<file path="src/rtl/replay_pkg.sv">
// Shared types and helpers for the replay run controller.
// Holds the run-state encoding, the watchdog exit code and an index-width helper.
package replay_pkg;

    typedef enum logic [1:0] {
        ST_HOLD  = 2'd0,
        ST_RUN   = 2'd1,
        ST_DRAIN = 2'd2,
        ST_DONE  = 2'd3
    } state_e;

    localparam int CODE_W_DEF = 32;
    localparam logic [CODE_W_DEF-1:0] CODE_TIMEOUT = '1;

    // Width of an index into n items; never zero so single-item ports stay legal.
    function automatic int idx_w(input int n);
        return (n <= 1) ? 1 : $clog2(n);
    endfunction

endpackage

</file>
<file path="src/rtl/replay_exit_arb.sv">
// Lowest-index-wins select over the exit request channels.
// Purely combinational (zero latency); requests are levels, so there is no backpressure.
module replay_exit_arb
    import replay_pkg::*;
#(
    parameter int NUM_CH = 4,
    parameter int CODE_W = 32
) (
    input  logic [NUM_CH-1:0]         exit_vld,
    input  logic [NUM_CH*CODE_W-1:0]  exit_code,
    output logic                      any_vld,
    output logic [idx_w(NUM_CH)-1:0]  win_idx,
    output logic [CODE_W-1:0]         win_code
);

    localparam int IDX_W = idx_w(NUM_CH);

    // Scan high to low so the lowest set channel is the last write and wins.
    always_comb begin
        any_vld  = 1'b0;
        win_idx  = '0;
        win_code = '0;
        for (int i = NUM_CH - 1; i >= 0; i--) begin
            if (exit_vld[i]) begin
                any_vld  = 1'b1;
                win_idx  = IDX_W'(i);
                win_code = exit_code[i*CODE_W +: CODE_W];
            end
        end
    end

endmodule

</file>
<file path="src/rtl/replay_ctrl.sv">
// Run controller: holds DUT reset, counts ticked cycles, captures the first exit or watchdog, drains, then latches a verdict.
// All outputs registered; exit seen at edge N gives done after edge N+DRAIN_CYCLES+1. Exit requests are levels, never stalled.
module replay_ctrl
    import replay_pkg::*;
#(
    parameter int              NUM_CH       = 4,
    parameter int              CODE_W       = 32,
    parameter int              CYC_W        = 65,
    parameter int              RST_CYCLES   = 5,
    parameter int              DRAIN_CYCLES = 2,
    parameter longint unsigned TIMEOUT      = 0
) (
    input  logic                      clock,
    input  logic                      reset,
    input  logic                      tick_en,
    input  logic [NUM_CH-1:0]         exit_vld,
    input  logic [NUM_CH*CODE_W-1:0]  exit_code,
    output logic                      dut_reset,
    output logic                      running,
    output logic [CYC_W-1:0]          cycles,
    output logic                      done,
    output logic                      pass,
    output logic                      timeout,
    output logic [idx_w(NUM_CH)-1:0]  exit_ch,
    output logic [CODE_W-1:0]         exitcode
);

    localparam int IDX_W = idx_w(NUM_CH);
    localparam int RST_W = idx_w(RST_CYCLES);
    localparam int DRN_W = idx_w(DRAIN_CYCLES);

    localparam logic [RST_W-1:0]  RST_LAST   = RST_W'(RST_CYCLES - 1);
    localparam logic [DRN_W-1:0]  DRAIN_LAST = DRN_W'(DRAIN_CYCLES - 1);
    localparam logic              WDOG_EN    = (TIMEOUT != 0);
    localparam logic [CYC_W-1:0]  TO_LAST    = CYC_W'(TIMEOUT - 64'd1);
    localparam logic [CODE_W-1:0] TMO_CODE   = {CODE_W{CODE_TIMEOUT[0]}};

    if (NUM_CH < 1) begin : g_chk_num_ch
        $error("replay_ctrl: NUM_CH must be >= 1");
    end
    if (RST_CYCLES < 1) begin : g_chk_rst_cycles
        $error("replay_ctrl: RST_CYCLES must be >= 1");
    end
    if ((TIMEOUT >> CYC_W) != 0) begin : g_chk_timeout
        $error("replay_ctrl: TIMEOUT does not fit in CYC_W bits");
    end

    logic              any_vld;
    logic [IDX_W-1:0]  arb_idx;
    logic [CODE_W-1:0] arb_code;

    replay_exit_arb #(
        .NUM_CH (NUM_CH),
        .CODE_W (CODE_W)
    ) u_arb (
        .exit_vld  (exit_vld),
        .exit_code (exit_code),
        .any_vld   (any_vld),
        .win_idx   (arb_idx),
        .win_code  (arb_code)
    );

    state_e            state_q,     state_d;
    logic [RST_W-1:0]  rst_cnt_q,   rst_cnt_d;
    logic [DRN_W-1:0]  drain_cnt_q, drain_cnt_d;
    logic [CYC_W-1:0]  cycles_q,    cycles_d;
    logic [IDX_W-1:0]  exit_ch_q,   exit_ch_d;
    logic [CODE_W-1:0] exitcode_q,  exitcode_d;
    logic              timeout_q,   timeout_d;
    logic              done_q,      done_d;
    logic              pass_q,      pass_d;
    logic              dut_reset_q, dut_reset_d;
    logic              running_q,   running_d;
    logic              wdog_fire;

    always_ff @(posedge clock) begin
        if (!reset) begin
            state_q     <= ST_HOLD;
            rst_cnt_q   <= '0;
            drain_cnt_q <= '0;
            cycles_q    <= '0;
            exit_ch_q   <= '0;
            exitcode_q  <= '0;
            timeout_q   <= 1'b0;
            done_q      <= 1'b0;
            pass_q      <= 1'b0;
            dut_reset_q <= 1'b1;
            running_q   <= 1'b0;
        end else begin
            state_q     <= state_d;
            rst_cnt_q   <= rst_cnt_d;
            drain_cnt_q <= drain_cnt_d;
            cycles_q    <= cycles_d;
            exit_ch_q   <= exit_ch_d;
            exitcode_q  <= exitcode_d;
            timeout_q   <= timeout_d;
            done_q      <= done_d;
            pass_q      <= pass_d;
            dut_reset_q <= dut_reset_d;
            running_q   <= running_d;
        end
    end

    always_comb begin
        state_d     = state_q;
        rst_cnt_d   = rst_cnt_q;
        drain_cnt_d = drain_cnt_q;
        cycles_d    = cycles_q;
        exit_ch_d   = exit_ch_q;
        exitcode_d  = exitcode_q;
        timeout_d   = timeout_q;
        wdog_fire   = 1'b0;

        case (state_q)
            ST_HOLD: begin
                if (rst_cnt_q == RST_LAST) begin
                    state_d = ST_RUN;
                end else begin
                    rst_cnt_d = rst_cnt_q + RST_W'(1);
                end
            end
            ST_RUN: begin
                if (tick_en && (cycles_q != '1)) begin
                    cycles_d = cycles_q + CYC_W'(1);
                end
                // A real exit in the same cycle outranks the watchdog.
                wdog_fire = WDOG_EN && tick_en && (cycles_q == TO_LAST) && !any_vld;
                if (any_vld || wdog_fire) begin
                    state_d     = (DRAIN_CYCLES == 0) ? ST_DONE : ST_DRAIN;
                    drain_cnt_d = '0;
                    exit_ch_d   = wdog_fire ? '0 : arb_idx;
                    exitcode_d  = wdog_fire ? TMO_CODE : arb_code;
                    timeout_d   = wdog_fire;
                end
            end
            ST_DRAIN: begin
                if (drain_cnt_q == DRAIN_LAST) begin
                    state_d = ST_DONE;
                end else begin
                    drain_cnt_d = drain_cnt_q + DRN_W'(1);
                end
            end
            default: ;
        endcase
    end

    // Verdict is registered from the DONE state, one edge after entering it.
    always_comb begin
        dut_reset_d = (state_d == ST_HOLD);
        running_d   = (state_d == ST_RUN);
        done_d      = (state_q == ST_DONE);
        pass_d      = (state_q == ST_DONE) && (exitcode_q == '0) && !timeout_q;
    end

    assign dut_reset = dut_reset_q;
    assign running   = running_q;
    assign cycles    = cycles_q;
    assign done      = done_q;
    assign pass      = pass_q;
    assign timeout   = timeout_q;
    assign exit_ch   = exit_ch_q;
    assign exitcode  = exitcode_q;

endmodule

</file>
<file path="config.mk">
export PLATFORM = asap7
export DESIGN_NAME = replay_ctrl
export DESIGN_NICKNAME = d
export VERILOG_FILES = /design/src/rtl/replay_pkg.sv /design/src/rtl/replay_exit_arb.sv /design/src/rtl/replay_ctrl.sv
export SDC_FILE = /design/constraint.sdc
export NUM_CORES = 1
export LEC_CHECK = 0
export ABC_AREA = 1
export BUFFER_PORTS_ARGS = -buffer_cell BUFx2_ASAP7_75t_R
export CAP_MARGIN = 10
export CORE_MARGIN = 0.75
export CORE_UTILIZATION = 50
export CORNER = TC
export CTS_BUF_LIST = BUFx4_ASAP7_75t_R
export CTS_CLUSTER_DIAMETER = 40
export DETAILED_ROUTE_END_ITERATION = 8
export PLACE_DENSITY = 0.77
export SLEW_MARGIN = 10
export SYNTH_ARGS = -nofsm -noshare
export SYNTH_HDL_FRONTEND = slang
export SYNTH_SLANG_ARGS = --single-unit
</file>
<file path="constraint.sdc">
# times in ps, capacitances in fF
create_clock -name clock -period 520 [get_ports clock]
set_input_delay 130 -clock clock [delete_from_list [all_inputs] [get_ports clock]]
set_output_delay 130 -clock clock [all_outputs]
set_load 1 [all_outputs]
</file>
==> Word level (Yosys, flattened, before mapping) <==
Cells that the tools add are included.
{ "word_totals": {"output_inout_bits": 104, "inputBits": 135, "wordCells": 50, "reg_bits": 109} }
{ "classes": {"n_bitwise": 1, "muxes": 19, "n_addsub": 3, "eq_ne": 7, "reduce_logical": 10} }
{ "op_table": {"columns": ["operator", "n"], "rows": [
  ["$mux 32", 4],
  ["$add 65x1->65 const B", 1],
  ["$ne 65x65->1 const B", 1],
  ["$logic_not 32->1", 1],
  ["$mux 2", 7],
  ["$reduce_and 2->1", 4],
  ["$mux 1", 6],
  ["$pmux 2 s3", 1],
  ["$eq 2x1->1 const B", 2],
  ["$eq 2x2->1 const B", 2],
  ["$logic_not 2->1", 2],
  ["$add 3x1->3 const B", 1],
  ["$eq 3x3->1 const B", 1],
  ["$logic_and 1x1->1", 2],
  ["$ne 2x2->1 const B", 1],
  ["$pmux 1 s2", 1],
  ["$reduce_bool 2->1", 1],
  ["$add 1x1->1 const B", 1],
  ["$not 1->1", 1]
]} }

==> Depth between registers and ports, before layout <==
Gate-level depths: netlist of the first run.
{ "depth": {"word_depth": 7, "ltp_mapped": 12, "mapped_depth_nobuf": 11} }

==> By module <==
A second synthesis of the first run with hierarchy kept.
{ "unflattened": {"hier_cells": 1208, "hier_area_um2": 133.553} }
{ "by_module_without_submodules": {"columns": ["mod", "instances", "area_each_um2", "seq_area_each_um2", "cells_per_inst"], "rows": [
  ["replay_ctrl", 1, 103.955, 31.784, 885],
  ["replay_exit_arb", 1, 29.597, 0.000, 323]
]} }

==> Least setup slack after synthesis of the first run <==
No wires, ideal clock.
{ "synth_path": {"path_kind": "input-to-reg", "startpoint": "in exit_vld[2]", "endpoint": "reg exitcode_q[10], in the netlist exitcode[10]", "required_ps": 498.9, "stages": 7, "arrival_time_ps": 311.2, "path_slack_ps": 187.7, "setup_time_ps": 21.1, "n_path_buf": 3, "cell_sequence": "BUFx2 NOR2x1 AO21x1 BUFx2 INVx1 BUFx2 AOI21x1"} }
{ "synth_between": {"elab_chain_cells": 4, "word_cells_on_any_way": 7, "classes_between": "mux (6); reduce/logical (1)"} }
{ "synth_lines": {"columns": ["item", "line", "rtl"], "rows": [
  ["start, declared", "replay_ctrl.sv:16", "input logic [NUM_CH-1:0] exit_vld,"],
  ["$mux 1 (3 in series)", "replay_exit_arb.sv:24", "if (exit_vld[i]) begin"],
  ["$reduce_and 2->1 (no source line)", null, null],
  ["end signal, assigned", "replay_ctrl.sv:95", "exitcode_q <= exitcode_d;"],
  ["end, declared", "replay_ctrl.sv:68", "logic [CODE_W-1:0] exitcode_q, exitcode_d;"]
]} }
Several ways; a longest one is shown, not always the timed one.
A chain may end at the register's enable or synchronous reset.

==> Worst setup path after layout of the first run <==
{ "layout_path": {"startpoint": "reg cycles_q[6], in the netlist cycles[6]", "endpoint": "reg cycles_q[31], in the netlist cycles[31]"} }
{ "layout_between": {"elab_chain_cells": 3, "word_cells_on_any_way": 4, "classes_between": "add/sub (1); eq/ne (1); reduce/logical (2)"} }
{ "layout_lines": {"columns": ["item", "line", "rtl"], "rows": [
  ["start, declared", "replay_ctrl.sv:66", "logic [CYC_W-1:0] cycles_q, cycles_d;"],
  ["start signal, assigned", "replay_ctrl.sv:93", "cycles_q <= cycles_d;"],
  ["branches (longest 3 deep; another with $add 65x1->65)", null, null]
]} }
Parallel ways; which one is timed is not known.

==> results of run 1 <==
layout by cell type (no fill, tap or decap), types with 11 or more instances in the layout:
master and n:
BUFx2 237, NAND2x1 187, NOR2x1 185, INVx1 164, AOI21x1 125, DFFHQNx1 109, AO21x1 45, AND2x2 35
AO221x1 32, OAI21x1 31, AND3x1 25, AND4x1 14, NAND3x1 12, BUFx3 11
report_power, final:
part | internal (mW) | leakage, nW | switching [mW]
combinational | 0.0366 | 90.5 | 0.0405
sequential | 0.252 | 23.9 | 0.00330
clock | 0.0430 | 2.29 | 0.101
total | 0.332 | 117 | 0.145
per-layer routing:
| layer | vias to the layer above | share of wire (%) | wire length, um | GRT usage (%) |
|---|---|---|---|---|
| M1 | 3820 | - | - | - |
| M2 | 4876 | 37 | 1000 | 25.5 |
| M3 | 583 | 48 | 1320 | 24.1 |
| M4 | 114 | 12 | 333 | 5.00 |
| M5 | 0 | 3.1 | 84 | 2.86 |
| M6 | 0 | 0 | 0 | 0 |
| M7 | - | 0 | 0 | 0 |
final cells by class:
cell class,count,area [um^2]
Inverter,170,7.52
Clock inverter,7,1.41
Multi-Input combinational cell,743,75.0
Timing Repair Buffer,248,18.2
Sequential cell,109,31.8
Clock buffer,9,0.919
Fill cell,1324,93.7
Tap cell,112,3.27
Tie cell,1,0.0437
sequential cells by signal, indices dropped and copies added, names as in the netlist:
| register | count |
|---|---|
| state_q | 2 |
| running | 1 |
| done | 1 |
| drain_cnt_q | 1 |
| cycles | 65 |
| dut_reset | 1 |
| rst_cnt_q | 3 |
| pass | 1 |
| exitcode | 32 |
| exit_ch | 2 |
per-stage QoR:
stage               setup slack [ps]  cells
floorplan                        188   1071
global placement                 124   1383
detailed placement               115   1383
CTS                              112   1399
global route                    93.2   1399
finish                           107   1399
worst max-delay path, cell delays in order, from the launching register on:
cell	delay [ps]
DFFHQNx1	85
NOR2x1	36
NAND2x1	25
NOR2x2	24
NAND2x2	19
NOR2x2	24
NAND2x2	68
BUFx3	59
NAND2x1	24
NAND2x1	18
NOR2x1	15
logic make-up after synthesis:
group,Yosys count
AOI/OAI and AO/OA,243
xor gates and xnor gates,10
buffers and inverters,218
and+or+nand+nor,490
DFF,109
other,1
final timing paths:
check,start,endpoint,slack (ps),depth (start not counted)
max reg2reg,cycles[6],cycles[31],107,10
min reg2reg,cycles[17],cycles[17],62,1
min,cycles[17],cycles[17],62,1
max,cycles[6],cycles[31],107,10
==> results.json, run 1 <==
{
  "status": "complete, no violations",
  "grt_pass1_vias": 9220,
  "synth.most_common_cell": "NAND2x1",
  "avgRoutedWirePerCell_um": 1.96,
  "synth_top_cell_area_share_pct": 26.8,
  "cts_resized": 0,
  "grt_setup_unrepaired": "no",
  "p_total_uw": 476,
  "htree_num_levels": 3,
  "diodes": 0,
  "ys_ff_latch": 109,
  "period_share_pct": 79.4,
  "synth_top_area_cell": "DFFHQNx1",
  "clk_latency_ps": 74,
  "worstMarginPinSlew_ps": 216,
  "final_nets": 1417,
  "synth_compound_area_share_pct": 23.5,
  "dr.pass1.iters": 4,
  "vias": 9393,
  "grt_max_degree": 48,
  "synthesis.area_um2": 119,
  "syn_area_per_cell_um2": 0.111,
  "cts_hold_buf": 0,
  "p_per_area_nw_per_um2": 3450,
  "worstPathArrival_ps": 481,
  "hold_viol": 0,
  "syn_inst": 1071,
  "synth-simple-area-share_pct": 38.4,
  "slew_headroom_pct": 32.4,
  "drt-initial-drc-count": 201,
  "drv_slew": 0,
  "io_pins": 239,
  "hpwl_um": 2240,
  "die-area_um2": 285,
  "synth.net_count": 1206,
  "skew_ps": 9.31,
  "grt.total_usage_pct": 11.8,
  "rows": 56,
  "cts_sinks": 109,
  "finalSetupViolCount": 0,
  "numCtsBuffers": 9,
  "start_util_pct": 51.1,
  "crit_type": "register to register",
  "dpl_cell_area_um2": 136,
  "cts.clk_slew.worst_paths_ps": 38,
  "gp_congestion": 0.593,
  "peakVddDrop_uv": 1250,
  "synthFlopType": "DFFHQNx1",
  "drive_gt1_share_pct": 26.1,
  "gr-total-overflow": 0,
  "grt_pass1_wl_um": 4390,
  "synthTopCellsByCount": "187 x NAND2x1, 185 x NOR2x1, 168 x INVx1",
  "cts_buffer_depth": 2,
  "ant_nets": 0,
  "worst_hold_slack_ps": 61.6,
  "route.detailed.drc": 0,
  "yosys_warnings": 1,
  "synth_comb_area_leader": "simple AND/OR/NAND/NOR gates",
  "max_freq_ghz": 2.42,
  "tns_ps": 0,
  "coreArea_um2": 232,
  "final_core_util_pct": 59.6,
  "period_needed_ps": 413,
  "worst_ep_required_time_ps": 589,
  "die_w_um": 16.9,
  "yosys-top-cells-area": "DFFHQNx1 27%, NAND2x1 14%, NOR2x1 14%, AOI21x1 12%, INVx1 6.2%",
  "cts_tree": "built",
  "cp_max_fo": 22,
  "synth-xor-area-share_pct": 1.37,
  "hold_class": "register to register",
  "numPortBuffers": 237,
  "synth.distinct_cells": 32,
  "async_reset_ff_share_pct": 0,
  "synth-adder-area-share_pct": 0,
  "cap_violations": 0,
  "vias_per_cell": 6.71,
  "routed_wl_um": 2740,
  "syn2layout_area_growth_pct": 16.6,
  "cts_setup_buffers": 0,
  "final_area_um2": 138,
  "die_h_um": 16.9,
  "end_kind": "register",
  "leakage_nw": 117,
  "worst_setup_path_start_kind": "register",
  "cts_root_buf": "BUFx4",
  "yosysSeqAreaShare_pct": 26.8
}
Note: power is estimated with default switching activity, not from simulation.
==> run 2, diff against run 1 <==
ABC_AREA = 0   (was 1)
PLACE_DENSITY = 0.79   (was 0.77)
clock period = 430 ps   (was 520 ps; I/O delays follow)
==> run 2 against run 1 <==
Via count down 16%. Worst hold slack worse by 0.39 ps. Wire length down 18%. Critical path type unchanged. Critical endpoint is now cycles[38].
==> results.json, run 2 <==
{
  "status": "complete, no violations",
  "die_w_um": 15.0,
  "grt.total_usage_pct": 11.8,
  "crit_path_top_delay_cell": "OR4x1",
  "vias_per_cell": 7.66,
  "drv_slew": 0,
  "yosys_warnings": 1,
  "htree_num_levels": 3,
  "synth.distinct_cells": 36,
  "ant_nets": 0,
  "p_sw_share_pct": 26.2,
  "worstPathArrival_ps": 442,
  "layout_commonest_cell": "BUFx2",
  "yosysSeqAreaShare_pct": 35.0,
  "rows": 49,
  "grt_pass1_wl_um": 3470,
  "nFillCells": 974,
  "wl_m2_um": 788,
  "synth.net_count": 856,
  "die-area_um2": 224,
  "hpwl_um": 1780,
  "die_h_um": 15.0,
  "synth_top_cell_area_share_pct": 35.0,
  "cp_common_cell": "OR4x1",
  "async_reset_ff_share_pct": 0,
  "gr-total-overflow": 0,
  "syn_inst": 721,
  "route.detailed.drc": 0,
  "finalSetupViolCount": 0,
  "synthesis.area_um2": 90.9,
  "drive_gt1_share_pct": 44.8,
  "grt_setup_unrepaired": "no",
  "ys_ff_latch": 109,
  "synthFlopType": "DFFHQNx1",
  "final_nets": 1067,
  "switchingPower_uw": 158,
  "peakVddDrop_uv": 2400,
  "critPathTopFamily": "simple AND/OR/NAND/NOR gates",
  "synth.most_common_cell": "INVx1",
  "io_pins": 239,
  "finalNonFillerCells": 1035,
  "numPortBuffers": 237,
  "clk_latency_ps": 68,
  "mostFrequentLayoutCells": "237 x BUFx2, 117 x INVx1, 109 x DFFHQNx1",
  "cap_violations": 0,
  "worstMarginPinSlew_ps": 137,
  "max_freq_ghz": 2.58,
  "startpoint": "cycles[2]",
  "slowest_delay_ps": 70,
  "crit_type": "register to register",
  "avgRoutedWirePerCell_um": 2.17,
  "vias": 7927,
  "period_share_pct": 90.0,
  "final_core_util_pct": 61.5,
  "diodes": 0,
  "clkPwrFrac_pct": 24.2,
  "top_layer": "M5",
  "leakage_nw": 103,
  "cts_hold_buf": 0,
  "cts.clk_slew.worst_paths_ps": 31,
  "power_frac_seq_pct": 54.6,
  "combPwrFrac_pct": 21.2,
  "holdCritStartpoint": "cycles[64]",
  "wl_m4_um": 293,
  "drt-initial-drc-count": 200,
  "coreArea_um2": 178,
  "synth_top_area_cell": "DFFHQNx1",
  "p_total_uw": 602,
  "wl_m3_um": 1090,
  "syn2layout_area_growth_pct": 20.4,
  "tns_ps": 0,
  "end_kind": "register",
  "worst_setup_path_start_kind": "register",
  "cts_setup_buffers": 0,
  "cts_sinks": 109,
  "numCtsBuffers": 9,
  "yosys-top-cells-area": "DFFHQNx1 35%, OA211x2 7.4%, OA222x2 6.2%, INVx1 5.6%, OR4x1 5.6%",
  "cts_tree": "built",
  "p_per_area_nw_per_um2": 5500,
  "largest_reg_flops": 65,
  "period_needed_ps": 387,
  "worst_ep_required_time_ps": 485,
  "skew_ps": 5.73,
  "dr.pass1.iters": 4,
  "final_area_um2": 109,
  "routed_wl_um": 2240,
  "dpl_cell_area_um2": 108,
  "grt_pass1_vias": 7314,
  "grt_max_degree": 36,
  "dp.cells": 1019,
  "r2r_start": "cycles[2]",
  "start_util_pct": 51.1,
  "cp_max_fo": 35,
  "cts_buffer_depth": 2,
  "hold_class": "register to register",
  "gp_congestion": 0.570,
  "crit_chain": "OR4x1 -> OR3x1 -> NOR2x1 -> AO21x2 -> BUFx6f -> OR4x1 -> AND3x2",
  "internal_power_uw": 444,
  "slew_headroom_pct": 57.3,
  "synthTopCellsByCount": "117 x INVx1, 109 x DFFHQNx1, 58 x OA211x2",
  "cts_root_buf": "BUFx4",
  "syn_area_per_cell_um2": 0.126,
  "cp_num_buf_inv": 1,
  "hold_viol": 0,
  "cts_resized": 0
}
==> run 2: path summary, 6_finish.rpt <==
check | endpoint | slack, ps | cells past startpoint
setup reg to reg | cycles[38] | 43 | 7
setup / recovery | cycles[38] | 43 | 7
hold / removal | cycles[64] | 61 | 1
hold reg to reg | cycles[64] | 61 | 1
==> run 2: metal layers <==
metal	vias to the layer above	GRT usage (%)
M1	3085	-
M2	4108	24.6
M3	645	24.1
M4	89	5.16
M5	0	3.46
M6	0	0
M7	-	0
==> run 2: layout make-up <==
class | count | area (um^2) | share of cell area, %
multi-input combinational | 444 | 49.7 | 45.4
clock inverter | 5 | 0.335 | 0.306
clock buffer | 11 | 1.12 | 1.03
inverter | 117 | 5.12 | 4.67
tap | 98 | 2.86 | 2.61
sequential | 109 | 31.8 | 29.0
timing repair buffer | 250 | 18.5 | 16.9
tie | 1 | 0.0437 | 0.0400
==> run 2: power by group through the flow <==
| stage | Sequential [mW] | Clock, mW | Combinational (mW) |
|---|---|---|---|
| floorplan | 0.341 | 0 | 0.0926 |
| global placement | 0.343 | 0 | 0.128 |
| detailed placement | 0.343 | 0 | 0.128 |
| CTS | 0.329 | 0.147 | 0.128 |
| global route | 0.330 | 0.154 | 0.134 |
| finish | 0.329 | 0.146 | 0.128 |
==> run 2: cells by family after synthesis <==
logic type	Yosys count	synth area share [%]
compound gates	226	30.4
xor+xnor	11	1.94
buf+inv	167	10.3
flops	109	35.0
other cells	1	0.0481
simple gates	207	22.3
==> run 2: through the flow <==
step	worst slack, ps	hold slack, ps
final	42.9	61.2
after global routing	36.3	61.2
after CTS	48.7	60.4
after detailed placement	49.9	61.0
after global placement	52.6	60.5
after floorplan	79.3	57.1
==> run 3, diff against run 2 <==
REMOVE_ABC_BUFFERS = 1   (was unset)
==> run 3 against run 2 <==
Sequential share of layout area shrank 0.073 points. Wire length grew 1.7%. Clock skew shrank 0.19 ps. Sequential power about the same. Largest cell class unchanged.
==> results.json, run 3 (synthesis results as in run 2) <==
{
  "dpl_cell_area_um2": 108,
  "leakage_nw": 104,
  "status": "complete, no violations",
  "cts_resized": 0,
  "numPortBuffers": 237,
  "finalNonFillerCells": 1038,
  "fin_ws_ps": 50.6,
  "final_nets": 1070,
  "slew_headroom_pct": 56.1,
  "crit_type": "register to register",
  "dp.cells": 1022,
  "clk_latency_ps": 68,
  "grt_pass1_vias": 7416,
  "cts_tree": "built",
  "diodes": 0,
  "cts_setup_buffers": 0,
  "grt_setup_unrepaired": "no",
  "gp_congestion": 0.611,
  "worstMarginPinSlew_ps": 140,
  "vias": 8004,
  "period_share_pct": 88.2,
  "drive_gt1_share_pct": 45.0,
  "cts_sinks": 109,
  "dr.pass1.iters": 4,
  "die-area_um2": 224,
  "skew_ps": 5.53,
  "syn2layout_area_growth_pct": 20.7,
  "coreArea_um2": 178,
  "largest_reg_flops": 65,
  "hold_viol": 0,
  "start_util_pct": 51.1,
  "nFillCells": 988,
  "cts_root_buf": "BUFx4",
  "ant_nets": 0,
  "grt.total_usage_pct": 12.0,
  "hpwl_um": 1800,
  "htree_num_levels": 3,
  "worst_ep_required_time_ps": 484,
  "cts.clk_slew.worst_paths_ps": 31,
  "p_per_area_nw_per_um2": 5470,
  "die_h_um": 15.0,
  "drt-initial-drc-count": 212,
  "cp_max_fo": 8,
  "detailedPlace.worstSlack_ps": 54.3,
  "avgRoutedWirePerCell_um": 2.20,
  "final_area_um2": 110,
  "routed_wl_um": 2280,
  "vias_per_cell": 7.71,
  "numCtsBuffers": 9,
  "multi_input_area_um2": 49.7,
  "grt_pass1_wl_um": 3540,
  "grt_max_degree": 102,
  "cts_buffer_depth": 2,
  "cap_violations": 0,
  "cts_hold_buf": 0,
  "route.detailed.drc": 0,
  "end_kind": "register",
  "peakVddDrop_uv": 1780,
  "gr-total-overflow": 0,
  "worst_setup_path_start_kind": "register",
  "hold_class": "register to register",
  "rows": 49,
  "mostFrequentLayoutCells": "237 x BUFx2, 117 x INVx1, 109 x DFFHQNx1",
  "regArea_um2": 31.8,
  "max_freq_ghz": 2.64,
  "die_w_um": 15.0,
  "layout_commonest_cell": "BUFx2",
  "drv_slew": 0,
  "finalSetupViolCount": 0,
  "worst_hold_slack_ps": 63.3,
  "io_pins": 239,
  "worstPathArrival_ps": 434,
  "period_needed_ps": 379
}
-- run 3: changes by cell type in the layout (fill, tap and decap cells not counted), sizes merged --
cell,delta
BUF,+2
INV,+1
-- run 3: layer usage --
layer  wire (um)  GRT usage [%]  up-vias
M1             -              -     3091
M6             0              0        0
M5            91           3.81        0
M4           308           5.42      131
M2           791           25.2     4144
M3          1090           24.1      638
M7             0              0        -
-- run 3: layout make-up --
cell class | count | share of cell area [%]
clock inverters | 6 | 0.359
well taps | 98 | 2.60
multi-input cells | 444 | 45.3
inverters | 117 | 4.66
flip-flops and latches | 109 | 29.0
clock buffers | 10 | 0.930
repair buffers | 253 | 17.1
tie cells | 1 | 0.0399
-- run 3: worst paths after layout --
check	from	to	slack [ps]	cells past startpoint
worst min register to register	cycles[64]	cycles[64]	63	1
worst min-delay path	cycles[64]	cycles[64]	63	1
worst max register to register	cycles[5]	cycles[46]	51	6
worst max-delay path	cycles[5]	cycles[46]	51	6
-- run 3: per-stage QoR --
stage | TNS (ps) | power [mW] | utilization (%)
finish | 0 | 0.601 | 61.7
CTS | 0 | 0.603 | 61.7
detailed placement | 0 | 0.471 | 60.9
global placement | 0 | 0.470 | 60.9
global route | 0 | 0.617 | 61.7
floorplan | -1344 | 0.421 | -
-- run 3: power breakdown --
part | internal (mW) | switching [mW]
Clock | 0.0466 | 0.0971
Sequential | 0.321 | 0.00835
Combinational | 0.0736 | 0.0545
Total | 0.441 | 0.160
-- run 3: worst max-delay path: stages, from the launching register on --
cell and delay (ps):
DFFHQNx1 73, OR4x1 60, OR4x2 65, OR3x1 59
OR5x1 61, OAI21x1 16, AND3x2 30
